## config.mk

```make
export PLATFORM = asap7
export DESIGN_NAME = result_line_packer
export DESIGN_NICKNAME = d
export VERILOG_FILES = /design/src/rtl/gemm_pkg.sv /design/src/rtl/result_line_fifo.sv /design/src/rtl/result_line_packer.sv
export SDC_FILE = /design/constraint.sdc
export NUM_CORES = 2
export LEC_CHECK = 0
export BUFFER_PORTS_ARGS = -buffer_cell BUFx2_ASAP7_75t_R
export CAP_MARGIN = 15
export CELL_PAD_IN_SITES_DETAIL_PLACEMENT = 0
export CELL_PAD_IN_SITES_GLOBAL_PLACEMENT = 1
export CORE_MARGIN = 1.2
export CORE_UTILIZATION = 45
export CORNER = BC
export CTS_CLUSTER_DIAMETER = 40
export DETAILED_ROUTE_END_ITERATION = 10
export PLACE_DENSITY_LB_ADDON = 0.1
export SYNTH_ARGS = -nofsm -noshare
export SYNTH_HDL_FRONTEND = slang
export SYNTH_SLANG_ARGS = --single-unit
```

## constraint.sdc

```tcl
# times in ps, capacitances in fF
create_clock -name i_clk -period 620 [get_ports i_clk]
set_input_delay 62 -clock i_clk [delete_from_list [all_inputs] [get_ports i_clk]]
set_output_delay 62 -clock i_clk [all_outputs]
set_load 1 [all_outputs]
```

## src/rtl/gemm_pkg.sv

```systemverilog
// Shared constants and the line-buffer entry type for the GEMM result path.
package gemm_pkg;

    localparam int FP16_LANES_PER_LINE = 16;
    localparam int RESULT_LINE_WIDTH   = 256;
    localparam int LANE_IDX_W          = $clog2(FP16_LANES_PER_LINE);

    typedef struct packed {
        logic                         last;
        logic [RESULT_LINE_WIDTH-1:0] data;
    } line_entry_t;

endpackage

```

## src/rtl/result_line_fifo.sv

```systemverilog
// Synchronous line FIFO with first-word-fall-through output driven from registered storage.
module result_line_fifo
    import gemm_pkg::*;
#(
    parameter int DEPTH = 4,
    parameter int CW    = $clog2(DEPTH) + 1
) (
    input  logic          i_clk,
    input  logic          i_reset,
    input  logic          i_push,
    input  line_entry_t   i_entry,
    input  logic          i_pop,
    output line_entry_t   o_entry,
    output logic          o_valid,
    output logic [CW-1:0] o_count,
    output logic          o_full,
    output logic          o_afull
);

    localparam int AW = $clog2(DEPTH);

    line_entry_t   mem_q [DEPTH];
    line_entry_t   mem_d [DEPTH];
    logic [AW-1:0] wr_ptr_q, wr_ptr_d;
    logic [AW-1:0] rd_ptr_q, rd_ptr_d;
    logic [CW-1:0] count_q, count_d;
    logic          pop_ok;
    logic          push_ok;

    always_comb begin
        mem_d    = mem_q;
        wr_ptr_d = wr_ptr_q;
        rd_ptr_d = rd_ptr_q;
        count_d  = count_q;
        pop_ok   = i_pop && (count_q != '0);
        // At full a push only lands when a pop frees the slot in the same cycle.
        push_ok  = i_push && ((count_q != CW'(DEPTH)) || pop_ok);

        if (push_ok) begin
            mem_d[wr_ptr_q] = i_entry;
            wr_ptr_d        = wr_ptr_q + 1'b1;
        end
        if (pop_ok) begin
            rd_ptr_d = rd_ptr_q + 1'b1;
        end
        case ({push_ok, pop_ok})
            2'b10:   count_d = count_q + 1'b1;
            2'b01:   count_d = count_q - 1'b1;
            default: count_d = count_q;
        endcase
    end

    always_ff @(posedge i_clk or posedge i_reset) begin
        if (i_reset) begin
            wr_ptr_q <= '0;
            rd_ptr_q <= '0;
            count_q  <= '0;
        end else begin
            wr_ptr_q <= wr_ptr_d;
            rd_ptr_q <= rd_ptr_d;
            count_q  <= count_d;
        end
    end

    always_ff @(posedge i_clk) begin
        mem_q <= mem_d;
    end

    // Storage is not reset; gating on occupancy keeps the output zero whenever empty.
    assign o_valid = (count_q != '0);
    assign o_entry = o_valid ? mem_q[rd_ptr_q] : '0;
    assign o_count = count_q;
    assign o_full  = (count_q == CW'(DEPTH));
    assign o_afull = (count_q >= CW'(DEPTH - 1));

endmodule

```

## src/rtl/result_line_packer.sv

```systemverilog
// Packs FP16 results into 256-bit lines and queues them for the downstream consumer.
module result_line_packer
    import gemm_pkg::*;
#(
    parameter int LINE_DEPTH = 4
) (
    input  logic                         i_clk,
    input  logic                         i_reset,
    input  logic                         i_tile_en,
    input  logic                         i_tile_done,
    input  logic [15:0]                  i_result_data,
    input  logic                         i_result_valid,
    output logic                         o_result_full,
    output logic                         o_result_afull,
    output logic [RESULT_LINE_WIDTH-1:0] o_line_data,
    output logic                         o_line_valid,
    output logic                         o_line_last,
    input  logic                         i_line_ready,
    output logic                         o_overflow,
    output logic [15:0]                  o_result_count,
    output logic [15:0]                  o_line_count
);

    localparam int CW = $clog2(LINE_DEPTH) + 1;

    logic [LANE_IDX_W-1:0]        lane_q, lane_d;
    logic [RESULT_LINE_WIDTH-1:0] partial_q, partial_d;
    logic [15:0]                  result_count_q, result_count_d;
    logic [15:0]                  line_count_q, line_count_d;
    logic                         overflow_q, overflow_d;

    logic [RESULT_LINE_WIDTH-1:0] wr_line;
    logic                         complete;
    logic                         filled;
    logic                         push;
    logic                         pop;
    line_entry_t                  entry;
    line_entry_t                  head;
    logic [CW-1:0]                fifo_count;

    assign pop = o_line_valid && i_line_ready;

    always_comb begin
        lane_d         = lane_q;
        partial_d      = partial_q;
        result_count_d = result_count_q;
        line_count_d   = line_count_q;
        overflow_d     = overflow_q;
        push           = 1'b0;
        entry          = '0;

        wr_line = partial_q;
        if (i_result_valid) begin
            wr_line[{lane_q, 4'b0000} +: 16] = i_result_data;
        end
        complete = i_result_valid && (lane_q == LANE_IDX_W'(FP16_LANES_PER_LINE - 1));
        filled   = i_result_valid || (lane_q != '0);

        if (i_tile_en) begin
            lane_d         = '0;
            partial_d      = '0;
            result_count_d = '0;
            line_count_d   = '0;
            overflow_d     = 1'b0;
        end else begin
            if (i_result_valid) begin
                result_count_d = result_count_q + 16'd1;
                lane_d         = lane_q + 1'b1;
                partial_d      = wr_line;
            end
            // A write and a flush in one cycle merge into a single push carrying last.
            if (complete || (i_tile_done && filled)) begin
                lane_d     = '0;
                partial_d  = '0;
                entry.data = wr_line;
                entry.last = i_tile_done;
                if ((fifo_count != CW'(LINE_DEPTH)) || pop) begin
                    push         = 1'b1;
                    line_count_d = line_count_q + 16'd1;
                end else begin
                    overflow_d = 1'b1;
                end
            end
        end
    end

    always_ff @(posedge i_clk or posedge i_reset) begin
        if (i_reset) begin
            lane_q         <= '0;
            partial_q      <= '0;
            result_count_q <= '0;
            line_count_q   <= '0;
            overflow_q     <= 1'b0;
        end else begin
            lane_q         <= lane_d;
            partial_q      <= partial_d;
            result_count_q <= result_count_d;
            line_count_q   <= line_count_d;
            overflow_q     <= overflow_d;
        end
    end

    result_line_fifo #(
        .DEPTH (LINE_DEPTH),
        .CW    (CW)
    ) u_line_fifo (
        .i_clk   (i_clk),
        .i_reset (i_reset),
        .i_push  (push),
        .i_entry (entry),
        .i_pop   (pop),
        .o_entry (head),
        .o_valid (o_line_valid),
        .o_count (fifo_count),
        .o_full  (o_result_full),
        .o_afull (o_result_afull)
    );

    assign o_line_data    = head.data;
    assign o_line_last    = head.last;
    assign o_overflow     = overflow_q;
    assign o_result_count = result_count_q;
    assign o_line_count   = line_count_q;

endmodule

```

## asap7_excerpts/config.mk

```make
# Excerpt of asap7/config.mk
# The design's config.mk overrides what is set with ?=.
export DONT_USE_CELLS          = *x1p*_ASAP7* *xp*_ASAP7*
export DONT_USE_CELLS          += SDF* ICG*
export IO_PLACER_H             ?= M4
export IO_PLACER_V             ?= M5
export PLACE_DENSITY ?= 0.60
export MIN_ROUTING_LAYER       ?= M2
export MIN_CLK_ROUTING_LAYER   ?= M4
export MAX_ROUTING_LAYER       ?= M7
```

## asap7_excerpts/tech.lef

```lef
# Excerpt of asap7/lef/asap7_tech_1x_201209.lef
LAYER M1
  TYPE ROUTING ;
  DIRECTION VERTICAL ;
  PITCH 0.036 ;
  WIDTH 0.018 ;
END M1
LAYER M2
  TYPE ROUTING ;
  DIRECTION HORIZONTAL ;
  WIDTH 0.018 ;
  PITCH 0.045 0.036 ;
END M2
LAYER M3
  TYPE ROUTING ;
  DIRECTION VERTICAL ;
  PITCH 0.036 ;
  WIDTH 0.018 ;
END M3
LAYER M4
  TYPE ROUTING ;
  DIRECTION HORIZONTAL ;
  PITCH 0.048 ;
  WIDTH 0.024 ;
END M4
LAYER M5
  TYPE ROUTING ;
  DIRECTION VERTICAL ;
  PITCH 0.048 ;
  WIDTH 0.024 ;
END M5
LAYER M6
  TYPE ROUTING ;
  DIRECTION HORIZONTAL ;
  PITCH 0.064 ;
  WIDTH 0.032 ;
END M6
LAYER M7
  TYPE ROUTING ;
  DIRECTION VERTICAL ;
  PITCH 0.064 ;
  WIDTH 0.032 ;
  TYPE ROUTING ;
  DIRECTION VERTICAL ;
END M7
# Excerpt of asap7/lef/asap7sc7p5t_28_R_1x_220121a.lef
SITE asap7sc7p5t
  CLASS CORE ;
  SIZE 0.054 BY 0.270 ;
END asap7sc7p5t
```

## asap7_excerpts/setRC.tcl

```tcl
# Excerpt of asap7/setRC.tcl
# Resistance in kohm and capacitance in fF, per um of wire. Final timing uses extracted values instead.
set_layer_rc -layer M2 -resistance 4.62311E-02 -capacitance 1.84542E-01
set_layer_rc -layer M3 -resistance 3.63251E-02 -capacitance 1.53955E-01
set_layer_rc -layer M4 -resistance 2.03083E-02 -capacitance 1.89434E-01
set_layer_rc -layer M5 -resistance 1.93005E-02 -capacitance 1.71593E-01
set_layer_rc -layer M6 -resistance 1.18619E-02 -capacitance 1.76146E-01
set_layer_rc -layer M7 -resistance 1.25311E-02 -capacitance 1.47030E-01
set_wire_rc -signal -resistance 3.23151E-02 -capacitance 1.73323E-01
set_wire_rc -clock -resistance 5.13971E-02 -capacitance 1.44549E-01
```

## asap7_excerpts/cells.lib

```liberty
/* An excerpt, not the whole library; the values are those that the flow read. Cells: for some kinds
   of gate, the type with the most total area after synthesis. It also covers part of the worst
   setup path after synthesis. Delay tables are given for some arcs of that path, cut to the rows
   and columns near its slews and loads. Of an arc's conditions, only those that set its delay on
   the path are kept. Further tables are examples, with their first few index points only. Units and
   nominal conditions, the same in each file, are given once. Other cells, attributes and tables are
   omitted. */
/* asap7/lib/NLDM/asap7sc7p5t_AO_RVT_FF_nldm_211120.lib.gz */
library (asap7sc7p5t_AO_RVT_FF_nldm_211120) {
  delay_model : table_lookup;
  capacitive_load_unit (1,ff);
  leakage_power_unit : "1pW";
  time_unit : "1ps";
  voltage_unit : "1V";
  nom_temperature : 0;
  nom_voltage : 0.77;
  operating_conditions (PVT_0P77V_0C) {
    process : 1;
    temperature : 0;
    voltage : 0.77;
  }
  lu_table_template (delay_template_7x7_x1) {
    variable_1 : input_net_transition;
    variable_2 : total_output_net_capacitance;
  }
  cell (AO221x2_ASAP7_75t_R) {
    area : 0.16038;
    pin (Y) {
      direction : output;
      function : "(A1 * A2) + (B1 * B2) + (C)";
      timing () {
        related_pin : "C";
        timing_sense : positive_unate;
        timing_type : combinational;
        when : "(A1 * !A2 * B1 * !B2)";
        cell_fall (delay_template_7x7_x1) {
          index_1 ("10, 20");
          index_2 ("2.88, 5.76");
          values ( \
            "29.6882, 34.4328", \
            "31.9456, 36.6931" \
          );
        }
      }
    }
    pin (A1) {
      direction : input;
      capacitance : 0.523944;
    }
    pin (A2) {
      direction : input;
      capacitance : 0.489429;
    }
    pin (B1) {
      direction : input;
      capacitance : 0.570629;
    }
    pin (B2) {
      direction : input;
      capacitance : 0.537131;
    }
    pin (C) {
      direction : input;
      capacitance : 0.533998;
    }
  }
  cell (AOI21x1_ASAP7_75t_R) {
    area : 0.11664;
    leakage_power () {
      value : 80.7926;
    }
    pin (Y) {
      direction : output;
      function : "(!A1 * !B) + (!A2 * !B)";
    }
    pin (A1) {
      direction : input;
      capacitance : 1.23979;
    }
    pin (A2) {
      direction : input;
      capacitance : 1.08977;
    }
    pin (B) {
      direction : input;
      capacitance : 1.24162;
    }
  }
}
/* asap7/lib/NLDM/asap7sc7p5t_INVBUF_RVT_FF_nldm_220122.lib.gz */
library (asap7sc7p5t_INVBUF_RVT_FF_nldm_211120) {
  lu_table_template (delay_template_7x7_x1) {
    variable_1 : input_net_transition;
    variable_2 : total_output_net_capacitance;
  }
  cell (BUFx2_ASAP7_75t_R) {
    area : 0.0729;
    pin (Y) {
      direction : output;
      function : "A";
      timing () {
        related_pin : "A";
        timing_sense : positive_unate;
        timing_type : combinational;
        cell_rise (delay_template_7x7_x1) {
          index_1 ("5, 10, 20");
          index_2 ("5.76, 11.52");
          values ( \
            "19.2469, 27.0069", \
            "20.7855, 28.5441", \
            "23.4934, 31.2509" \
          );
        }
      }
    }
    pin (A) {
      direction : input;
      capacitance : 0.577042;
    }
  }
}
/* asap7/lib/NLDM/asap7sc7p5t_OA_RVT_FF_nldm_211120.lib.gz */
library (asap7sc7p5t_OA_RVT_FF_nldm_211120) {
  lu_table_template (delay_template_7x7_x1) {
    variable_1 : input_net_transition;
    variable_2 : total_output_net_capacitance;
  }
  cell (OA211x2_ASAP7_75t_R) {
    area : 0.11664;
    leakage_power () {
      value : 109.87;
    }
    pin (Y) {
      direction : output;
      function : "(A1 * B * C) + (A2 * B * C)";
    }
    pin (A1) {
      direction : input;
      capacitance : 0.541166;
    }
    pin (A2) {
      direction : input;
      capacitance : 0.570419;
    }
    pin (B) {
      direction : input;
      capacitance : 0.437017;
    }
    pin (C) {
      direction : input;
      capacitance : 0.447261;
    }
  }
  cell (OA31x2_ASAP7_75t_R) {
    area : 0.2187;
    pin (Y) {
      direction : output;
      function : "(A1 * B1) + (A2 * B1) + (A3 * B1)";
      timing () {
        related_pin : "A2";
        timing_sense : positive_unate;
        timing_type : combinational;
        cell_fall (delay_template_7x7_x1) {
          index_1 ("10, 20, 40");
          index_2 ("1.44, 2.88, 5.76, 11.52");
          values ( \
            "18.0389, 20.5606, 24.7433, 32.0364", \
            "20.169, 22.7025, 26.8755, 34.1278", \
            "23.3305, 25.9597, 30.285, 37.6768" \
          );
        }
      }
    }
    pin (A1) {
      direction : input;
      capacitance : 0.976859;
    }
    pin (A2) {
      direction : input;
      capacitance : 0.981166;
    }
    pin (A3) {
      direction : input;
      capacitance : 1.15869;
    }
    pin (B1) {
      direction : input;
      capacitance : 0.556164;
    }
  }
}
/* asap7/lib/NLDM/asap7sc7p5t_SIMPLE_RVT_FF_nldm_211120.lib.gz */
library (asap7sc7p5t_SIMPLE_RVT_FF_nldm_250407) {
  lu_table_template (delay_template_7x7) {
    variable_1 : input_net_transition;
    variable_2 : total_output_net_capacitance;
  }
  power_lut_template (power_template_7x7) {
    variable_1 : input_transition_time;
    variable_2 : total_output_net_capacitance;
  }
  cell (AND2x2_ASAP7_75t_R) {
    area : 0.08748;
    cell_leakage_power : 91.3895;
    leakage_power () {
      value : 91.3895;
    }
    pin (Y) {
      direction : output;
      function : "(A * B)";
      internal_power () {
        related_pin : "B";
        rise_power (power_template_7x7) {
          index_1 ("5, 10, 20");
          index_2 ("1.44, 2.88, 5.76");
          values ( \
            "0.577474, 0.596758, 0.615319", \
            "0.568742, 0.585598, 0.606037", \
            "0.557753, 0.568179, 0.590072" \
          );
        }
      }
    }
    pin (A) {
      direction : input;
      capacitance : 0.565527;
    }
    pin (B) {
      direction : input;
      capacitance : 0.577011;
    }
  }
  cell (NAND2x1_ASAP7_75t_R) {
    area : 0.08748;
    cell_leakage_power : 73.0228;
    leakage_power () {
      value : 73.0228;
    }
    pin (Y) {
      direction : output;
      function : "(!A) + (!B)";
      timing () {
        related_pin : "B";
        timing_sense : negative_unate;
        timing_type : combinational;
        cell_rise (delay_template_7x7) {
          index_1 ("10, 20, 40");
          index_2 ("0.72, 1.44");
          values ( \
            "7.80387, 9.91639", \
            "10.0462, 12.84", \
            "13.3297, 16.99" \
          );
        }
      }
    }
    pin (A) {
      direction : input;
      capacitance : 1.07898;
    }
    pin (B) {
      direction : input;
      capacitance : 1.08055;
    }
  }
}
/* asap7/lib/NLDM/asap7sc7p5t_SEQ_RVT_FF_nldm_220123.lib */
library (asap7sc7p5t_SEQ_RVT_FF_nldm_220123) {
  power_lut_template (passive_power_template_7x1) {
    variable_1 : input_transition_time;
  }
  cell (DFFHQNx1_ASAP7_75t_R) {
    area : 0.2916;
    leakage_power () {
      value : 150.698;
    }
    pin (QN) {
      direction : output;
      function : "IQN";
    }
    pin (CLK) {
      direction : input;
      capacitance : 0.52201;
      internal_power () {
        when : "(!D * !QN)";
        fall_power (passive_power_template_7x1) {
          index_1 ("5, 10, 20");
          values ( \
            "0.729938, 0.724046, 0.718802" \
          );
        }
      }
    }
    pin (D) {
      direction : input;
      capacitance : 0.62135;
    }
    ff (IQN,IQNN) {
      clocked_on : "CLK";
      next_state : "!D";
    }
  }
}
```

* Use of the excerpt's cells after synthesis
Instances and area:
- DFFHQNx1 | count 1028, area 299.765 µm²
- AND2x2 | count 994, area 86.955 µm²
- NAND2x1 | count 719, area 62.898 µm²
- OA211x2 | count 518, area 60.420 µm²
- AOI21x1 | count 484, area 56.454 µm²
- BUFx2 | count 599, area 43.667 µm²
- OA31x2 | count 1, area 0.219 µm²
- AO221x2 | count 1, area 0.160 µm²
- other types (28) | count 2711, area 327.117 µm²
- all cells | count 7055, area 937.654 µm²

* Cell delays on the worst setup path before layout
No wires, ideal clock.
Start of the path: path kind input -> register, arrival at the input port 62.0 ps
Arc by arc:
- BUFx2 | arc A to Y, edges rise to rise, input slew 0.0 ps, fanout 9, load capacitance 5.91 fF, arc delay 17.9 ps
- INVx2 | arc A to Y, edges rise to fall, input slew 20.4 ps, fanout 10, load capacitance 6.66 fF, arc delay 15.3 ps
- OA31x2 | arc A2 to Y, edges fall to fall, input slew 20.1 ps, fanout 4, load capacitance 3.05 fF, arc delay 23.0 ps
- AO221x2 | arc C to Y, edges fall to fall, input slew 13.8 ps, fanout 5, load capacitance 3.69 fF, arc delay 31.9 ps
- BUFx3 | arc A to Y, edges fall to fall, input slew 16.1 ps, fanout 10, load capacitance 6.52 fF, arc delay 20.6 ps
- OR4x1 | arc D to Y, edges fall to fall, input slew 14.1 ps, fanout 2, load capacitance 1.27 fF, arc delay 29.1 ps
- BUFx3 | arc A to Y, edges fall to fall, input slew 13.2 ps, fanout 10, load capacitance 8.88 fF, arc delay 21.7 ps
- BUFx3 | arc A to Y, edges fall to fall, input slew 17.8 ps, fanout 10, load capacitance 8.21 fF, arc delay 22.6 ps
- NAND2x1 | arc B to Y, edges fall to rise, input slew 16.8 ps, fanout 1, load capacitance 0.64 fF, arc delay 9.0 ps
- OA21x2 | arc B to Y, edges rise to rise, input slew 12.5 ps, fanout 1, load capacitance 0.62 fF, arc delay 16.1 ps
End of the path: arrival 269.2 ps, data required time 604.9 ps, setup slack 335.7 ps

==> results.md <==
* Status: finished, violations left
* Failing checks: max-slew violations
* Routed Antenna Nets at 0
* Die width at 48.0 um
* GRT Util Overall at 12.3%
* Mapped cell area at 938 um^2
* Initial Utilization at 45.4%
* Pins Over Slew Limit at 87
* Final worst path period share at 77.2%
* Drt drc at 0
* Final wirelength at 24400 um
* Commonest cells in the netlist: 1028 x DFFHQNx1, 994 x AND2x2, 719 x NAND2x1, 599 x BUFx2, 577 x INVx1
* Final hold vios at 0
* Clk slew on worst S/H paths at 19 ps
* Arrival @ worst endpoint at 416 ps
* Avg WL per Cell at 3.16 um
* First-pass GRT wire length at 35200 um
* I/O pins at 315
* Simple-gate area share of the yosys netlist at 20.1%
* Die Y at 48.0 um
* WS Path Type: reg -> out
* Vias post-DR at 64.2k
* Hold depth at 2
* Power Density at 12600 nW/um^2
* Unrepaired setup endpoints after global routing: no
* Post-synthesis sequential element count at 1328
* Total power at 12.5 mW
* XOR/XNOR Fraction of Synth Area at 0.325%
* Vias per inst at 8.31
* Drt initial violations at 1499
* CTS tree: done
* Post-synth top area share at 32.0%
* Clock root buffer master: BUFx16f
* Crit-path max FO at 131
* Layout Nets at 7274
* Leakage power at 616 nW
* GRT overflow at 0
* CTS Buffer Depth at 3
* Share of layout cells above drive strength 1 at 35.3%
* Compound-gate portion of the synthesized area at 27.7%
* Minimum clock period after layout at 478 ps
* PortBufs at 314
* Vias in the first global route at 55.8k
* Antenna cell count at 0
* Fin Hold WS at 16.9 ps
* Post-synthesis area per instance at 0.133 um^2
* Top-count cell post-synth: DFFHQNx1
* Most used routing layer: M2
* Yosys Warn Count at 1
* Achievable Freq at 2090 MHz
* Synth-to-layout area growth at 5.80%
* Top FF cell, synth: DFFHQNx1
* FF-to-FF setup slack at 216 ps
* # fillers at 10.5k
* Postcts setup bufs at 0
* Final setup violation count at 0
* Gate Count Post-Synth at 7055
* Largest net degree at the start of global routing at 132
* Worst skew pair latency at 80 ps
* Reg2Reg Depth at 5
* Largest family of logic cells by synthesized area: compound AO/OA/AOI/OAI gates
* Worst-case clock skew at 9.79 ps
* Crit end category: output port
* Distinct cell type count after synthesis at 36
* Adder-Cell Fraction of Synth Area at 0%
* Rows at 168
* Htree depth at 3
* CTS Sinks at 1328
* Leading area contributor after synthesis: DFFHQNx1
* Seq/Total Area, Yosys at 44.1%
* TritonCTS Buffers at 72
* Least-Margin Pin Slew at 389 ps
* Setup TNS at 0 ps
* Core area at 2070 um^2
* Min-delay worst type: in -> reg
* Die Area at 2310 um^2
* M2 usage at 30.4%
* Synth top area cells: DFFHQNx1 32%, DFFASRHQNx1 12%, AND2x2 9.3%, NAND2x1 6.7%, OA211x2 6.4%
* Max_cap viols at 0
* CP Data Required Time at 558 ps
* RD Place Congestion at 0.551
* Worst ir drop on vdd at 0.00502 V
* Setup crit start kind: flop
* Drt pass-1 iters at 4
* GRT M3 Usage at 25.8%
* Max_slew headroom at -21.7%
* Hpwl dp at 14300 um
* Post-synthesis async set-or-reset flop share at 22.6%
* M4 usage at 1.86%
flip-flops by register name, summed over array words and instances (netlist names):
name and count:
u_line_fifo.mem_q 1028, partial_q 256, o_line_count 16, o_result_count 16
lane_q 4, u_line_fifo.o_count 3, u_line_fifo.rd_ptr_q 2, u_line_fifo.wr_ptr_q 2
o_overflow 1
worst paths after layout:
check | start | endpoint
max | u_line_fifo.rd_ptr_q[1]$_DFFE_PP0P_ | o_line_data[166]
min | i_tile_en | o_line_count[7]$_DFFE_PP0P_
max reg2reg | lane_q[3]$_DFFE_PP0P_ | partial_q[171]$_DFFE_PP0P_
min reg2reg | u_line_fifo.mem_q[599]$_DFFE_PP_ | u_line_fifo.mem_q[599]$_DFFE_PP_
max in group asynchronous | i_reset | partial_q[168]$_DFFE_PP0P_
min in group asynchronous | i_reset | partial_q[46]$_DFFE_PP0P_
per-layer routing:
layer / vias up / routed length, um
M7: - / 0
M5: 0 / 392
M4: 315 / 1920
M1: 23451 / -
M6: 0 / 0
M3: 3229 / 12200
M2: 37234 / 9940
metrics by stage:
stage	setup slack [ps]	cells	utilization (%)	instance area, um^2
after floorplan	275	7354	-	951
after global placement	202	7596	46.1	954
after detailed placement	200	7596	46.1	954
after CTS	151	7727	48.0	992
after global routing	145	7727	48.0	992
final	142	7727	48.0	992
power breakdown:
part,internal (mW),total [mW],switching [mW]
registers,4.25,4.92,0.665
clock network,1.78,2.96,1.18
logic,2.43,4.60,2.17
cell families (layout without fill, tap and decap cells):
kind of cell	count (synthesis)	after routing
AOI/OAI and AO/OA	2361	2361
xor gates and xnor gates	19	19
buffers and inverters	1197	1149
DFF	1328	1328
other	1	300
and+or+nand+nor	2149	2149
worst max-delay path, stage by stage (launching register included):
cell and delay, ps:
DFFASRHQNx1 56, BUFx6f 27, OA211x2 102, OA21x2 21
BUFx2 14
what timing repair did:
| item | CTS | global route |
|---|---|---|
| hold buffers | 3 | 0 |
| gates resized for setup | 0 | 0 |
| endpoints found under the hold margin | 69 | 0 |
layout make-up:
type / instances / area, um^2 / share of cell area, %
multi-input combinational: 4529 / 452 / 45.6
sequential: 1328 / 413 / 41.7
tie: 300 / 13.1 / 1.32
clock inverter: 10 / 0.744 / 0.0750
tap: 421 / 12.3 / 1.24
inverter: 578 / 25.4 / 2.56
clock buffer: 118 / 37.5 / 3.78
timing repair buffer: 443 / 37.3 / 3.76
cells in the final DEF (no fill, tap or decap), types with 2 or more instances in the layout:
cell	instances
AND2x2	994
OR5x1	8
OAI22x1	240
BUFx24	67
OA211x2	518
BUFx4	2
BUFx4f	11
OR3x1	78
AND3x4	2
OAI21x1	72
AND5x1	6
AND3x1	21
INVx1	577
AND4x1	6
BUFx6f	54
INVx6	2
DFFASRHQNx1	300
AOI211x1	3
OA21x2	449
BUFx16f	9
INVx2	2
XNOR2x2	18
TIEHIx1	300
NAND2x1	719
BUFx2	333
AND4x2	2
NOR2x1	285
BUFx12	7
OR4x2	4
INVx3	5
AOI21x1	484
DFFHQNx1	1028
BUFx3	72
BUFx8	5
OR4x1	12
OR2x2	9
AO22x1	16
AO21x1	572
Note: power is estimated with default switching activity, not from simulation.
